## src/rtl/flash_read.sv

```systemverilog
// SPI mode-0 master issuing M25P16 READ DATA (0x03) + 24-bit address, then
// shifting in a programmable number of bytes and strobing each one out.
module flash_read #(
  parameter int unsigned CLK_DIV = 4,
  parameter int unsigned GAP_CYC = 5
) (
  input  logic        sys_clk,
  input  logic        rst,
  input  logic        start,
  input  logic [23:0] rd_addr,
  input  logic [7:0]  rd_len,
  input  logic        MISO,
  output logic        MOSI,
  output logic        cs_n,
  output logic        sck,
  output logic [7:0]  rd_data,
  output logic        rd_valid,
  output logic        busy,
  output logic        done
);

  localparam int unsigned HALF    = CLK_DIV / 2;
  localparam int unsigned CNT_MAX = (CLK_DIV > GAP_CYC) ? CLK_DIV : GAP_CYC;
  localparam int unsigned CNT_W   = (CNT_MAX > 1) ? $clog2(CNT_MAX) : 1;
  localparam int unsigned BIT_W   = 12;
  localparam int unsigned CMD_BITS = 32;

  typedef enum logic [2:0] {IDLE, SETUP, SHIFT, HOLD, GAP} state_t;

  state_t             state_q, state_d;
  logic [CNT_W-1:0]   cnt_q, cnt_d;
  logic [BIT_W-1:0]   bit_q, bit_d;
  logic [BIT_W-1:0]   last_q, last_d;
  logic [31:0]        sr_q, sr_d;
  logic [6:0]         byte_q, byte_d;
  logic [8:0]         len_c;
  logic               mosi_d, cs_n_d, sck_d, rd_valid_d, busy_d, done_d;
  logic [7:0]         rd_data_d;

  // rd_len of 0 encodes a full 256-byte page
  assign len_c = (rd_len == 8'd0) ? 9'd256 : {1'b0, rd_len};

  // State register and all registered outputs
  always_ff @(posedge sys_clk) begin
    if (rst) begin
      state_q  <= IDLE;
      cnt_q    <= '0;
      bit_q    <= '0;
      last_q   <= '0;
      sr_q     <= '0;
      byte_q   <= '0;
      MOSI     <= 1'b0;
      cs_n     <= 1'b1;
      sck      <= 1'b0;
      rd_data  <= '0;
      rd_valid <= 1'b0;
      busy     <= 1'b0;
      done     <= 1'b0;
    end else begin
      state_q  <= state_d;
      cnt_q    <= cnt_d;
      bit_q    <= bit_d;
      last_q   <= last_d;
      sr_q     <= sr_d;
      byte_q   <= byte_d;
      MOSI     <= mosi_d;
      cs_n     <= cs_n_d;
      sck      <= sck_d;
      rd_data  <= rd_data_d;
      rd_valid <= rd_valid_d;
      busy     <= busy_d;
      done     <= done_d;
    end
  end

  // Next-state and next-output logic
  always_comb begin
    state_d    = state_q;
    cnt_d      = cnt_q;
    bit_d      = bit_q;
    last_d     = last_q;
    sr_d       = sr_q;
    byte_d     = byte_q;
    rd_data_d  = rd_data;
    rd_valid_d = 1'b0;
    done_d     = 1'b0;

    unique case (state_q)
      IDLE: begin
        if (start) begin
          state_d = SETUP;
          cnt_d   = '0;
          bit_d   = '0;
          last_d  = BIT_W'(CMD_BITS - 1) + BIT_W'({len_c, 3'b000});
          sr_d    = {8'h03, rd_addr};
        end
      end
      SETUP: begin
        if (cnt_q == CNT_W'(CLK_DIV - 1)) begin
          state_d = SHIFT;
          cnt_d   = '0;
        end else begin
          cnt_d = cnt_q + 1'b1;
        end
      end
      SHIFT: begin
        // MISO is captured on the edge where sck rises, data bits only
        if (cnt_q == CNT_W'(HALF - 1) && bit_q >= BIT_W'(CMD_BITS)) begin
          byte_d = {byte_q[5:0], MISO};
          if (bit_q[2:0] == 3'd7) begin
            rd_data_d  = {byte_q, MISO};
            rd_valid_d = 1'b1;
          end
        end
        if (cnt_q == CNT_W'(CLK_DIV - 1)) begin
          cnt_d = '0;
          sr_d  = {sr_q[30:0], 1'b0};
          if (bit_q == last_q) begin
            state_d = HOLD;
          end else begin
            bit_d = bit_q + 1'b1;
          end
        end else begin
          cnt_d = cnt_q + 1'b1;
        end
      end
      HOLD: begin
        if (cnt_q == CNT_W'(CLK_DIV - 1)) begin
          state_d = GAP;
          cnt_d   = '0;
        end else begin
          cnt_d = cnt_q + 1'b1;
        end
      end
      GAP: begin
        if (cnt_q == CNT_W'(GAP_CYC - 1)) begin
          state_d = IDLE;
          cnt_d   = '0;
          done_d  = 1'b1;
        end else begin
          cnt_d = cnt_q + 1'b1;
        end
      end
      default: state_d = IDLE;
    endcase

    // Pins follow the next state so they change on the same edge as the FSM
    busy_d = (state_d != IDLE);
    cs_n_d = !(state_d == SETUP || state_d == SHIFT || state_d == HOLD);
    sck_d  = (state_d == SHIFT) && (cnt_d >= CNT_W'(HALF));
    mosi_d = (state_d == SETUP || (state_d == SHIFT && bit_d < BIT_W'(CMD_BITS)))
             ? sr_d[31] : 1'b0;
  end

endmodule
```

## config.mk

```make
export PLATFORM = ihp-sg13g2
export DESIGN_NAME = flash_read
export DESIGN_NICKNAME = d
export VERILOG_FILES = /design/src/rtl/flash_read.sv
export SDC_FILE = /design/constraint.sdc
export NUM_CORES = 1
export LEC_CHECK = 0
export BUFFER_PORTS_ARGS = -buffer_cell sg13g2_buf_2
export CAP_MARGIN = 40
export CORE_AREA = 22 22 163 166
export DETAILED_ROUTE_END_ITERATION = 8
export DIE_AREA = 0 0 185 188
export PLACE_DENSITY_LB_ADDON = 0.25
export RECOVER_POWER = 25
export SLEW_MARGIN = 20
export SYNTH_ARGS = -nofsm -noshare
export SYNTH_HDL_FRONTEND = slang
export SYNTH_SLANG_ARGS = --single-unit
```

## constraint.sdc

```tcl
create_clock -name sys_clk -period 3.4 [get_ports sys_clk]
set_clock_uncertainty 0.15 [all_clocks]
set_input_delay 0.68 -clock sys_clk [delete_from_list [all_inputs] [get_ports sys_clk]]
set_output_delay 0.68 -clock sys_clk [all_outputs]
set_load 0.005 [all_outputs]
```

## ihp-sg13g2_excerpts/config.mk

```make
# Some lines of ihp-sg13g2/config.mk
# The design's config.mk overrides what is set with ?=.
export DONT_USE_CELLS += \
sg13g2_lgcp_1 \
sg13g2_sighold \
sg13g2_slgcp_1 \
sg13g2_dfrbp_2
export MIN_ROUTING_LAYER    ?= Metal2
export MAX_ROUTING_LAYER    ?= Metal5
```

## ihp-sg13g2_excerpts/tech.lef

```lef
# Some lines of ihp-sg13g2/lef/sg13g2_tech.lef
LAYER Metal2
  TYPE ROUTING ;
  DIRECTION VERTICAL ;
  PITCH 0.48 ;
  WIDTH 0.20 ;
END Metal2
LAYER Metal3
  TYPE ROUTING ;
  DIRECTION HORIZONTAL ;
  PITCH 0.42 ;
  WIDTH 0.20 ;
END Metal3
LAYER Metal4
  TYPE ROUTING ;
  DIRECTION VERTICAL ;
  PITCH 0.48 ;
  WIDTH 0.20 ;
END Metal4
LAYER Metal5
  TYPE ROUTING ;
  DIRECTION HORIZONTAL ;
  PITCH 0.42 ;
  WIDTH 0.20 ;
END Metal5
# Some lines of ihp-sg13g2/lef/sg13g2_stdcell.lef
SITE CoreSite
  CLASS CORE ;
  SIZE 0.48 BY 3.78 ;
END CoreSite
```

## ihp-sg13g2_excerpts/setRC.tcl

```tcl
# Some lines of ihp-sg13g2/setRC.tcl
# kohm/um and pF/um, for estimates until the routed wires are extracted.
set_layer_rc -layer Metal2 -resistance 2.53519E-03 -capacitance 1.69121E-04
set_layer_rc -layer Metal3 -resistance 1.54329E-03 -capacitance 1.82832E-04
set_layer_rc -layer Metal4 -resistance 6.31424E-04 -capacitance 1.66454E-04
set_layer_rc -layer Metal5 -resistance 6.84051E-04 -capacitance 8.57431E-05
set_wire_rc -signal -resistance 2.07259E-03 -capacitance 1.73072E-04
set_wire_rc -clock -resistance 2.48603E-03 -capacitance 1.44812E-04
```

## ihp-sg13g2_excerpts/cells.lib

```liberty
/* Parts of the Liberty data used for synthesis and timing (excerpt, values as in the source). It
   holds, for a selection of cell families, the type with the most instances after synthesis of run
   1. It also covers part of the worst setup path after layout of run 1. Some of that path's arcs
   have their delay table, with only the index points near the path's slews and loads. Everything
   else is left out. */
/* ihp-sg13g2/lib/sg13g2_stdcell_typ_1p20V_25C.lib */
library (sg13g2_stdcell_typ_1p20V_25C) {
  delay_model : table_lookup;
  capacitive_load_unit (1,pf);
  leakage_power_unit : "1pW";
  time_unit : "1ns";
  voltage_unit : "1V";
  nom_temperature : 25;
  nom_voltage : 1.2;
  operating_conditions (sg13g2_stdcell_typ_1p20V_25C) {
    process : 1;
    temperature : 25;
    voltage : 1.2;
  }
  lu_table_template (TIMING_DELAY_7x7ds1) {
    variable_1 : input_net_transition;
    variable_2 : total_output_net_capacitance;
  }
  cell (sg13g2_a21oi_1) {
    area : 9.072;
    cell_leakage_power : 114.477;
    pin (Y) {
      direction : "output";
      function : "!((A1*A2)+B1)";
      timing () {
        related_pin : "A1";
        timing_sense : negative_unate;
        timing_type : combinational;
        cell_rise (TIMING_DELAY_7x7ds1) {
          index_1 ("0.0186, 0.0966");
          index_2 ("0.001, 0.0234");
          values ( \
            "0.0469102, 0.178703", \
            "0.0726478, 0.211162" \
          );
        }
      }
    }
    pin (A1) {
      direction : "input";
      capacitance : 0.00301392;
    }
    pin (A2) {
      direction : "input";
      capacitance : 0.00304949;
    }
    pin (B1) {
      direction : "input";
      capacitance : 0.00287829;
    }
  }
  cell (sg13g2_and4_1) {
    area : 14.5152;
    pin (X) {
      direction : "output";
      function : "(A*B*C*D)";
      timing () {
        related_pin : "B";
        timing_sense : positive_unate;
        timing_type : combinational;
        cell_rise (TIMING_DELAY_7x7ds1) {
          index_1 ("0.0966, 0.174");
          index_2 ("0.0234, 0.039");
          values ( \
            "0.240545, 0.285983", \
            "0.26552, 0.311143" \
          );
        }
      }
    }
    pin (A) {
      direction : "input";
      capacitance : 0.00236977;
    }
    pin (B) {
      direction : "input";
      capacitance : 0.00249579;
    }
    pin (C) {
      direction : "input";
      capacitance : 0.00249119;
    }
    pin (D) {
      direction : "input";
      capacitance : 0.00249915;
    }
  }
  cell (sg13g2_dfrbpq_1) {
    area : 48.9888;
    cell_leakage_power : 510.516;
    pin (Q) {
      direction : "output";
      function : "IQ";
      timing () {
        related_pin : "CLK";
        timing_sense : non_unate;
        timing_type : rising_edge;
        cell_fall (TIMING_DELAY_7x7ds1) {
          index_1 ("0.0186, 0.0966, 0.174");
          index_2 ("0.0234, 0.039");
          values ( \
            "0.209118, 0.243731", \
            "0.246853, 0.281603", \
            "0.272107, 0.306819" \
          );
        }
      }
    }
    pin (CLK) {
      direction : "input";
      capacitance : 0.00276968;
    }
    pin (D) {
      direction : "input";
      capacitance : 0.00141962;
    }
    pin (RESET_B) {
      direction : "input";
      capacitance : 0.00508666;
    }
    ff (IQ,IQN) {
      clear : "RESET_B'";
      clocked_on : "CLK";
      next_state : "D";
    }
  }
  cell (sg13g2_inv_1) {
    area : 5.4432;
    pin (Y) {
      direction : "output";
      function : "!(A)";
      timing () {
        related_pin : "A";
        timing_sense : negative_unate;
        timing_type : combinational;
        cell_rise (TIMING_DELAY_7x7ds1) {
          index_1 ("0.0966, 0.174");
          index_2 ("0.001, 0.0234");
          values ( \
            "0.0398334, 0.127379", \
            "0.0494593, 0.16103" \
          );
        }
      }
    }
    pin (A) {
      direction : "input";
      capacitance : 0.00286745;
    }
  }
  cell (sg13g2_nand2_1) {
    area : 7.2576;
    cell_leakage_power : 81.2456;
    pin (Y) {
      direction : "output";
      function : "!(A*B)";
    }
    pin (A) {
      direction : "input";
      capacitance : 0.00288593;
    }
    pin (B) {
      direction : "input";
      capacitance : 0.00297812;
    }
  }
}
```

# Use of the excerpt's cells after synthesis of run 1
synth_cells_by_type:
  columns: ["cell", "count", "total_area_um2"]
  rows:
  - ["dfrbpq_1", 81, 3968.1]
  - ["nand2_1", 70, 508.0]
  - ["a21oi_1", 61, 553.4]
  - ["inv_1", 15, 81.6]
  - ["and4_1", 5, 72.6]
  - ["types not in the excerpt (30)", 248, 2615.3]
  - ["total", 480, 7799.0]

# Slew, load and delay along the final worst setup path of run 1
# Extracted parasitics: loads include the wires, and delays are computed at the effective capacitance, not at the whole load.
layout_path_start:
  kind: "register to register"
  launch_clk_at_ns: 0.2880
layout_arcs:
  columns: ["cell", "arc", "edges", "input_wire_delay_ns", "input_slew_ns", "load_cap_pF", "cell_delay_ns", "out_arrival_ns"]
  rows:
  - ["dfrbpq_1", "CLK->Q", "rise->fall", 0.0000, 0.0271, 0.0388, 0.2469, 0.5348]
  - ["inv_1", "A->Y", "fall->rise", 0.0004, 0.1240, 0.0218, 0.1325, 0.6677]
  - ["and4_1", "B->X", "rise->rise", 0.0002, 0.1170, 0.0311, 0.2692, 0.9370]
  - ["buf_1", "A->X", "rise->rise", 0.0009, 0.1437, 0.0374, 0.2014, 1.1392]
  - ["buf_1", "A->X", "rise->rise", 0.0002, 0.1580, 0.0289, 0.1814, 1.3209]
  - ["buf_1", "A->X", "rise->rise", 0.0004, 0.1241, 0.0353, 0.1898, 1.5111]
  - ["buf_1", "A->X", "rise->rise", 0.0007, 0.1495, 0.0375, 0.2030, 1.7148]
  - ["a22oi_1", "B1->Y", "rise->fall", 0.0005, 0.1584, 0.0039, 0.0929, 1.8081]
  - ["a21oi_1", "A1->Y", "fall->rise", 0.0000, 0.0652, 0.0046, 0.0839, 1.8920]
layout_capture:
  arrival_ns: 1.8921
  required_ns: 3.4090
  slack_ns: 1.5169

==> metrics.md, run 1 <==
| Metric | Value |
|---|---|
| Status | complete, but fails checks |
| Violated checks | fanout limit |
| Clock share of power | 0.418 |
| TNS Setup | 0 ns |
| Mean area per synthesized cell | 16.25 um^2 |
| First-pass GRT wire length | 22.02 mm |
| Final GP Congestion | 0.5083 |
| Metal4 Wirelength | 429 um |
| Unrepaired setup endpoints after global routing | false |
| Dominant synthesized flop cell | sg13g2_dfrbpq_1 |
| Number of CTS-inserted buffers | 17 |
| Internal Pwr Total | 2.081 mW |
| Most used cell along the critical path | sg13g2_buf_1 |
| Commonest cells after routing, fill and taps aside | 81 x sg13g2_dfrbpq_1, 81 x sg13g2_tiehi, 70 x sg13g2_nand2_1 |
| Post-route cell area | 9468 um^2 |
| Instance area after placement | 8666 um^2 |
| Share of post-route cells with drive strength above 1 | 0.09077 |
| WL Metal3 | 5.773 mm |
| Worst Path Buf+Inv | 5 |
| Measured slew at the worst slew-check pin | 0.3648 ns |
| Routed wire per std cell | 20.67 um |
| Power share of the sequential group | 0.538 |
| Floorplan core area | 19670 um^2 |
| Die outline height | 188 um |
| Initial standard-cell utilization of the core | 0.3966 |
| Gate Count Post-Synth | 480 |
| Via/cell ratio | 5.512 |
| Top Ports | 50 |
| Number of maximum-capacitance constraint violations | 0 |
| Sequence of cells on the critical path | inv_1 -> and4_1 -> buf_1 -> buf_1 -> buf_1 -> buf_1 -> a22oi_1 -> a21oi_1 |
| Hold Crit Class | reg -> reg |
| Count of nets after finishing | 662 |
| TAP cells | 0 |
| Worst path top cell family by delay | buffers and inverters |
| Metal2 wire length | 7.006 mm |
| Number of max-fanout violations in the final report | 1 |
| Antenna violations before repair | 0 |
| Post-synth design cell area | 7800 um^2 |
| Detail Placement HPWL | 10.17 mm |
| Fin crit period | 1.883 ns |
| Global-route total usage across every layer | 0.05365 |
| Deepest level of the CTS H-tree | 4 |
| Clock buffer depth | 2 |
| Final WL | 13.21 mm |
| Number of buffers inserted to repair setup after CTS | 0 |
| Final setup violation count | 0 |
| Final hold violation count | 0 |
| Combinational Power Share | 0.045 |
| DR pass1 iterations | 4 |
| Yosys warns | 1 |
| Highest achievable clock rate | 531.0 MHz |
| Number of buffers inserted for hold repair after clock tree synthesis | 0 |
| Largest net degree at the start of global routing | 17 |
| Required time reported for the critical path endpoint | 3.41 ns |
| Maximum fanout encountered on the critical timing path | 8 |
| Critical Path Start Type | flip-flop |
| Count of input and output buffers | 49 |
| Detailed router's first-iteration violation count | 133 |
| Insertion delay of the later-clocked pin in the worst-skew pair | 0.29 ns |
| Pleak | 677.8 nW |
| TritonCTS sink count | 81 |
| Total power density per cell area | 261.8 nW/um^2 |
| Clock root buffer | sg13g2_buf_8 |
| Share of the yosys chip area belonging to registers | 0.5088 |
| Placement row count | 37 |
| Distinct cell type count after synthesis | 35 |
| Vias after detailed routing | 3522 |
| Master of the slowest instance on the critical path | sg13g2_and4_1 |
| Worst setup path category | reg -> reg |
| Synth Register Bits | 81 |
| Arr. time, crit path | 1.89 ns |
| Top routing layer in use | Metal4 |
| Total count of max-transition violations in the final report | 0 |
| Crit path largest cell delay | 0.27 ns |
| TritonCTS clock tree | built |
| Post-route clock period utilization | 0.5539 |
| Type of element capturing the critical path | flip-flop |
| Width of the die | 185 um |
| Remaining routing DRC violations | 0 |
| Syn-to-layout area delta | 21.38% |
| Die Area | 34780 um^2 |
| Worst vdd rail ir drop | 3.291 mV |
| Number of nets with antenna violations after routing | 0 |
| Post-CTS sizing | 0 |
| Diode insertion count for antenna repair | 0 |
| Register clock-pin slew on the reported worst setup and hold paths | 0.03 ns |
| Psw | 396.4 uW |
| Worst relative slew slack | 0.8545 |
| Via count of the first global-routing pass | 3617 |
| Grt total ovfl | 0 |
| Sw Share | 0.1600 |
## per-layer routing
layer / global-route usage / vias up
Metal5: 0 / -
Metal3: 0.08659 / 59
Metal2: 0.1326 / 1520
Metal1: - / 1943
Metal4: 0 / 0
## area by class of cell
cell class,instances,area (um^2)
clock buffer,17,749.3
clock inverter,15,81.65
fill,1177,10200
inverter,15,81.65
multi-input combinational,340,3282
sequential,81,3968
tie,81,587.9
timing repair buffer,90,716.7
## path summary, 6_finish.rpt
| kind | start | endpoint | slack, ns | cells past startpoint |
|---|---|---|---|---|
| min reg2reg | sr_q[28]$_SDFFE_PP0P_ | sr_q[29]$_SDFFE_PP0P_ | 0.15 | 2 |
| max reg2reg | state_q[2]$_SDFF_PP0_ | sr_q[4]$_SDFFE_PP0P_ | 1.52 | 8 |
| min | sr_q[28]$_SDFFE_PP0P_ | sr_q[29]$_SDFFE_PP0P_ | 0.15 | 2 |
| max | state_q[2]$_SDFF_PP0_ | sr_q[4]$_SDFFE_PP0P_ | 1.52 | 8 |
## Yosys cell counts (4+ instances only)
| master | number | area share |
|---|---|---|
| sg13g2_nand4_1 | 4 | 0.0056 |
| sg13g2_xnor2_1 | 6 | 0.011 |
| sg13g2_nand2_1 | 70 | 0.065 |
| sg13g2_a22oi_1 | 28 | 0.039 |
| sg13g2_mux2_1 | 12 | 0.028 |
| sg13g2_buf_2 | 11 | 0.013 |
| sg13g2_and4_1 | 5 | 0.0093 |
| sg13g2_nor2b_1 | 5 | 0.0058 |
| sg13g2_or4_1 | 4 | 0.0074 |
| sg13g2_or2_1 | 11 | 0.013 |
| sg13g2_and2_1 | 11 | 0.013 |
| sg13g2_nor3_1 | 14 | 0.016 |
| sg13g2_buf_8 | 4 | 0.012 |
| sg13g2_inv_1 | 15 | 0.010 |
| sg13g2_buf_1 | 24 | 0.022 |
| sg13g2_nand3_1 | 17 | 0.020 |
| sg13g2_dfrbpq_1 | 81 | 0.51 |
| sg13g2_a21oi_1 | 61 | 0.071 |
| sg13g2_nor4_1 | 8 | 0.011 |
| sg13g2_xor2_1 | 10 | 0.019 |
| sg13g2_nand2b_1 | 4 | 0.0047 |
| sg13g2_nor2_1 | 32 | 0.030 |
| sg13g2_o21ai_1 | 22 | 0.026 |
## power groups by stage
stage	registers (mW)	clock network, mW	logic, mW
after CTS	1.33	1.06	0.111
after global routing	1.33	1.10	0.127
after floorplan	1.34	0	0.0820
after detailed placement	1.34	0	0.111
final	1.33	1.03	0.111
after global placement	1.34	0	0.110
## worst min-delay path: stages, from the launching register on
cell	delay, ns
sg13g2_dfrbpq_1	0.18
sg13g2_nand2_1	0.03
sg13g2_a21oi_1	0.05
## registers in the layout, indices dropped and copies added, names as in the netlist
name and count:
MOSI 1, bit_q 12, busy 1, byte_q 7, cnt_q 3, cs_n 1
done 1, last_q 10, rd_data 8, rd_valid 1, sck 1, sr_q 32
state_q 3
## stage by stage
step	power (mW)	util	cells	hold WS [ns]	setup slack [ns]
2_1_floorplan	1.424	-	560	0.1210	1.689
3_3_place_gp	1.454	0.4406	607	0.1319	1.403
3_5_place_dp	1.455	0.4406	607	0.1408	1.344
4_1_cts	2.505	0.4828	639	0.1493	1.497
5_1_grt	2.560	0.4813	639	0.1639	1.359
6_report	2.478	0.4813	639	0.1471	1.517
## cells by family (layout without fill, tap and decap cells)
logic type | Yosys count | after routing | share of synthesized area
AND/OR/NAND/NOR | 195 | 195 | 0.2173
AO/OA/AOI/OAI | 117 | 117 | 0.1462
flip-flops | 81 | 81 | 0.5088
buffers and inverters | 58 | 137 | 0.06910
XOR/XNOR | 16 | 16 | 0.02978
multiplexers | 12 | 12 | 0.02792
other | 1 | 81 | 0.0009306
Power figures use the tool's default switching activity.
==> inputs of run 2 (changes only) <==
- clock period: 3.4 -> 1.8 ns (I/O delays scaled with it)
==> metrics.md, run 2 (synthesized netlist as in run 1, its figures left out) <==
| Metric | Value |
|---|---|
| Status | complete, but fails checks |
| Violated checks | fanout limit |
| Total count of max-transition violations in the final report | 0 |
| Initial standard-cell utilization of the core | 0.3966 |
| Required time reported for the critical path endpoint | 1.81 ns |
| Hold Crit Class | in -> reg |
| Commonest cells after routing, fill and taps aside | 81 x sg13g2_dfrbpq_1, 81 x sg13g2_tiehi, 70 x sg13g2_nand2_1 |
| TritonCTS clock tree | built |
| Number of nets with antenna violations after routing | 0 |
| Die outline height | 188 um |
| Global routing usage on Metal3 | 0.08829 |
| Storage cell area | 3968 um^2 |
| Final setup violation count | 0 |
| Number of flip-flops under the largest register name | 32 |
| Remaining routing DRC violations | 0 |
| Largest net degree at the start of global routing | 17 |
| Number of buffers inserted for hold repair after clock tree synthesis | 0 |
| Final hold violation count | 0 |
| Clock root buffer | sg13g2_buf_8 |
| Placed cell count | 616 |
| Clock share of power | 0.417 |
| Share of post-route cells with drive strength above 1 | 0.09414 |
| Final GP Congestion | 0.5070 |
| Register clock-pin slew on the reported worst setup and hold paths | 0.03 ns |
| Number of buffers inserted to repair setup after CTS | 0 |
| Vias after detailed routing | 3615 |
| Count of placed standard cells in the final layout, fillers left out | 648 |
| TritonCTS sink count | 81 |
| Floorplan core area | 19670 um^2 |
| Detail Placement HPWL | 10.83 mm |
| Global-route layer with the greatest usage | Metal2 |
| Worst relative slew slack | 0.9080 |
| Via/cell ratio | 5.579 |
| Syn-to-layout area delta | 22.28% |
| Final WL | 13.90 mm |
| Psw | 757.1 uW |
| Worst setup path category | reg -> reg |
| Routed wire per std cell | 21.45 um |
| Most used cell along the critical path | sg13g2_buf_1 |
| Via count of the first global-routing pass | 3767 |
| Sequence of cells on the critical path | inv_1 -> and4_1 -> buf_1 -> buf_1 -> a22oi_1 -> a21oi_1 |
| Measured slew at the worst slew-check pin | 0.2307 ns |
| Metal4 Wirelength | 189 um |
| Internal Pwr Total | 3.935 mW |
| Number of maximum-capacitance constraint violations | 0 |
| Total power density per cell area | 492.0 nW/um^2 |
| Post-CTS sizing | 0 |
| Deepest level of the CTS H-tree | 4 |
| Top Ports | 50 |
| GR Metal4 Demand/Resource | 0.0002540 |
| Sw Share | 0.1613 |
| Largest registers ranked by flip-flop count | sr_q: 32 flops, bit_q: 12 flops, last_q: 10 flops |
| Unrepaired setup endpoints after global routing | false |
| Combinational Power Share | 0.047 |
| Crit path largest cell delay | 0.29 ns |
| Fin crit period | 1.567 ns |
| Placement row count | 37 |
| Power share of the sequential group | 0.537 |
| Global-route total usage across every layer | 0.05660 |
| Pleak | 674.6 nW |
| Master of the slowest instance on the critical path | sg13g2_and4_1 |
| Type of element capturing the critical path | flip-flop |
| Clock buffer depth | 2 |
| Detailed router's first-iteration violation count | 187 |
| Number of max-fanout violations in the final report | 1 |
| Metal2 GRT Util | 0.1435 |
| Diode insertion count for antenna repair | 0 |
| Number of CTS-inserted buffers | 17 |
| Count of input and output buffers | 49 |
| TAP cells | 0 |
| Critical Path Start Type | flip-flop |
| Arr. time, crit path | 1.57 ns |
| Die Area | 34780 um^2 |
| Worst path top cell family by delay | buffers and inverters |
| Antenna violations before repair | 0 |
| Maximum fanout encountered on the critical timing path | 8 |
| Metal2 wire length | 7.751 mm |
| Worst vdd rail ir drop | 7.156 mV |
| Register with the most flip-flops | sr_q |
| DR pass1 iterations | 4 |
| Fill cell count | 1186 |
| TNS Setup | 0 ns |
| Post-route clock period utilization | 0.8703 |
| WL Metal3 | 5.961 mm |
| Grt total ovfl | 0 |
| Width of the die | 185 um |
| Highest achievable clock rate | 638.3 MHz |
| First-pass GRT wire length | 23.05 mm |
| Insertion delay of the later-clocked pin in the worst-skew pair | 0.30 ns |
| Worst Path Buf+Inv | 3 |
| Count of nets after finishing | 671 |
| Footprint of the multi-input gates | 3282 um^2 |
[run 2: cell type report]
| class | instances | share of cell area |
|---|---|---|
| Tie cell | 81 | 0.06163 |
| Multi-Input combinational cell | 340 | 0.3441 |
| Timing Repair Buffer | 99 | 0.08256 |
| Inverter | 15 | 0.008560 |
| Clock inverter | 15 | 0.008560 |
| Sequential cell | 81 | 0.4160 |
| Clock buffer | 17 | 0.07856 |
[run 2: path summary, 6_finish.rpt]
| kind | startpoint | endpoint | slack, ns | depth (start not counted) |
|---|---|---|---|---|
| setup reg to reg | state_q[2]$_SDFF_PP0_ | sr_q[16]$_SDFFE_PP0P_ | 0.23 | 6 |
| setup / recovery | state_q[2]$_SDFF_PP0_ | sr_q[16]$_SDFFE_PP0P_ | 0.23 | 6 |
| hold reg to reg | rd_data[2]$_SDFFE_PP0P_ | rd_data[2]$_SDFFE_PP0P_ | 0.15 | 2 |
| hold / removal | rst | done$_SDFF_PP0_ | 0.08 | 2 |
[run 2: routing by layer]
metal,up-vias,share of wire
Metal1,1958,-
Metal5,-,0
Metal2,1610,0.56
Metal4,0,0.014
Metal3,47,0.43
[run 2: per-stage QoR]
| stage | area, um^2 | hold slack, ns | utilization | worst slack (ns) | total power [mW] |
|---|---|---|---|---|---|
| floorplan | 8381 | 0.1210 | - | 0.3469 | 2.689 |
| global placement | 8736 | 0.1333 | 0.4441 | 0.2411 | 2.752 |
| detailed placement | 8736 | 0.1388 | 0.4441 | 0.2140 | 2.757 |
| CTS | 9567 | 0.05784 | 0.4864 | 0.2177 | 4.734 |
| global route | 9538 | 0.05103 | 0.4849 | 0.08836 | 4.838 |
| finish | 9538 | 0.08323 | 0.4849 | 0.2334 | 4.693 |
[run 2: power groups by stage]
stage	clock (mW)	sequential, mW	combinational, mW
6_report	1.95	2.52	0.220
2_1_floorplan	0	2.53	0.155
3_5_place_dp	0	2.54	0.216
3_3_place_gp	0	2.54	0.212
4_1_cts	2.00	2.52	0.218
5_1_grt	2.07	2.52	0.249
==> inputs of run 3 (changes only) <==
==> constraint.sdc (replaced) <==
create_clock -name sys_clk -period 1.8 [get_ports sys_clk]
set_clock_uncertainty 0.15 [all_clocks]
set_input_delay 0.45 -clock sys_clk [delete_from_list [all_inputs] [get_ports sys_clk]]
set_output_delay 0.45 -clock sys_clk [all_outputs]
set_load 0.005 [all_outputs]
==> metrics.md, run 3 (synthesized netlist as in run 1, its figures left out) <==
| Metric | Value |
|---|---|
| Number of buffers inserted for hold repair after clock tree synthesis | 0 |
| Die outline height | 188 um |
| Remaining routing DRC violations | 0 |
| Hold Crit Class | reg -> reg |
| Detailed router's first-iteration violation count | 92 |
| Clock root buffer | sg13g2_buf_8 |
| Commonest cells after routing, fill and taps aside | 81 x sg13g2_dfrbpq_1, 81 x sg13g2_tiehi, 70 x sg13g2_nand2_1 |
| Final WL | 13.71 mm |
| Worst setup path category | reg -> reg |
| Number of nets with antenna violations after routing | 0 |
| Final GP Congestion | 0.5091 |
| Launch instance of the worst min-delay path | rd_data[2]$_SDFFE_PP0P_ |
| Placement row count | 37 |
| Post-CTS sizing | 0 |
| Register clock-pin slew on the reported worst setup and hold paths | 0.03 ns |
| Fin crit period | 1.564 ns |
| Number of flip-flops under the largest register name | 32 |
| Vias after detailed routing | 3610 |
| TNS Setup | 0 ns |
| Detail Placement HPWL | 10.48 mm |
| Count of nets after finishing | 672 |
| Type of element capturing the critical path | flip-flop |
| Antenna violations before repair | 0 |
| Insertion delay of the later-clocked pin in the worst-skew pair | 0.30 ns |
| Worst vdd rail ir drop | 18.10 mV |
| Post-layout total power | 4.693 mW |
| Power share of the sequential group | 0.537 |
| Floorplan core area | 19670 um^2 |
| Violated checks | fanout limit |
| End point of the most critical hold path | rd_data[2]$_SDFFE_PP0P_ |
| Post-route clock period utilization | 0.8690 |
| Number of buffers inserted to repair setup after CTS | 0 |
| Cell count of the worst reg-to-reg path | 7 |
| Width of the die | 185 um |
| Reg-to-Reg Start | bit_q[10]$_SDFF_PP0_ |
| Die Area | 34780 um^2 |
| Total count of max-transition violations in the final report | 0 |
| Routed wire per std cell | 21.13 um |
| First-pass GRT wire length | 22.51 mm |
| Syn-to-layout area delta | 22.40% |
| Largest net degree at the start of global routing | 17 |
| Final hold violation count | 0 |
| Reg-to-reg setup timing slack | 0.24 ns |
| Worst relative slew slack | 0.9106 |
| Number of CTS-inserted buffers | 17 |
| Combinational Power Share | 0.047 |
| DR pass1 iterations | 4 |
| Unrepaired setup endpoints after global routing | false |
| Clock buffer depth | 2 |
| Final setup violation count | 0 |
| Required time reported for the critical path endpoint | 1.82 ns |
| Via/cell ratio | 5.562 |
| Global-route total usage across every layer | 0.05570 |
| Number of max-fanout violations in the final report | 1 |
| Core occupancy in the finished layout | 0.4854 |
| Critical Path Start Type | flip-flop |
| Initial standard-cell utilization of the core | 0.3966 |
| Status | complete, but fails checks |
| Diode insertion count for antenna repair | 0 |
| Via count of the first global-routing pass | 3756 |
| Register with the most flip-flops | sr_q |
| TritonCTS sink count | 81 |
| End of the worst register-to-register path | rd_data[7]$_SDFFE_PP0P_ |
| Measured slew at the worst slew-check pin | 0.2243 ns |
| Worst hold-check slack | 0.1439 ns |
| Count of input and output buffers | 49 |
| Total power density per cell area | 491.5 nW/um^2 |
| Fill cell count | 1170 |
| Top Ports | 50 |
| Grt total ovfl | 0 |
| Number of cells traversed by the worst hold path | 2 |
| Sw Share | 0.1610 |
| Setup slack of the critical path after layout | 0.2359 ns |
| Internal Pwr Total | 3.937 mW |
| Worst slack at placement | 0.1827 ns |
| Highest achievable clock rate | 639.3 MHz |
| Deepest level of the CTS H-tree | 4 |
| Psw | 755.5 uW |
| Largest registers ranked by flip-flop count | sr_q: 32 flops, bit_q: 12 flops, last_q: 10 flops |
| Arr. time, crit path | 1.59 ns |
| TAP cells | 0 |
| Maximum fanout encountered on the critical timing path | 8 |
| TritonCTS clock tree | built |
| Share of post-route cells with drive strength above 1 | 0.09553 |
| Clock share of power | 0.416 |
| Pleak | 676.0 nW |
| Number of maximum-capacitance constraint violations | 0 |
## run 3: cell count changes in the layout (fill, tap and decap cells not counted), sizes merged
| cell | previous run | this run |
|---|---|---|
| buf | 116 | 117 |
## run 3: cell type report
| class | instances | area (um^2) | share of cell area |
|---|---|---|---|
| Inverter | 15 | 81.65 | 0.008552 |
| Clock buffer | 17 | 749.3 | 0.07849 |
| Timing Repair Buffer | 100 | 796.5 | 0.08343 |
| Multi-Input combinational cell | 340 | 3282 | 0.3438 |
| Clock inverter | 15 | 81.65 | 0.008552 |
| Sequential cell | 81 | 3968 | 0.4156 |
| Tie cell | 81 | 587.9 | 0.06157 |
## run 3: power groups by stage
stage	Clock, mW	Sequential [mW]	Combinational, mW
after CTS	2.01	2.52	0.218
after detailed placement	0	2.54	0.216
final	1.95	2.52	0.220
after global placement	0	2.54	0.212
after global routing	2.08	2.52	0.248
after floorplan	0	2.53	0.155
## run 3: metrics by stage
stage / instance area [um^2] / cells
finish: 9547 / 649
global placement: 8745 / 617
floorplan: 8381 / 560
CTS: 9576 / 649
detailed placement: 8745 / 617
global route: 9547 / 649
## run 3: worst max-delay path by stage
stage,start,end,slack [ns],depth (start not counted)
floorplan,start,MOSI$_SDFF_PP0_,0.32,7
global placement,start,sr_q[23]$_SDFFE_PP0P_,0.21,8
detailed placement,start,MOSI$_SDFF_PP0_,0.18,7
CTS,bit_q[10]$_SDFF_PP0_,rd_data[7]$_SDFFE_PP0P_,0.21,7
global route,bit_q[9]$_SDFF_PP0_,rd_data[7]$_SDFFE_PP0P_,0.06,7
finish,bit_q[10]$_SDFF_PP0_,rd_data[7]$_SDFFE_PP0P_,0.24,7
## run 3: worst max-delay path, cell delays in order (launching register included)
cell and delay (ns):
sg13g2_dfrbpq_1 0.22, sg13g2_or4_1 0.23, sg13g2_nor4_1 0.18, sg13g2_or4_1 0.16, sg13g2_buf_1 0.21, sg13g2_nor2_2 0.15, sg13g2_nand2_1 0.07, sg13g2_a21oi_1 0.07
## run 3: per-layer routing
metal | part of all wire | wire (um) | vias to the layer above | GRT usage
Metal1 | - | - | 1967 | -
Metal2 | 0.54 | 7352 | 1596 | 0.1350
Metal3 | 0.45 | 6160 | 47 | 0.09200
Metal4 | 0.014 | 198 | 0 | 0
Metal5 | 0 | 0 | - | 0
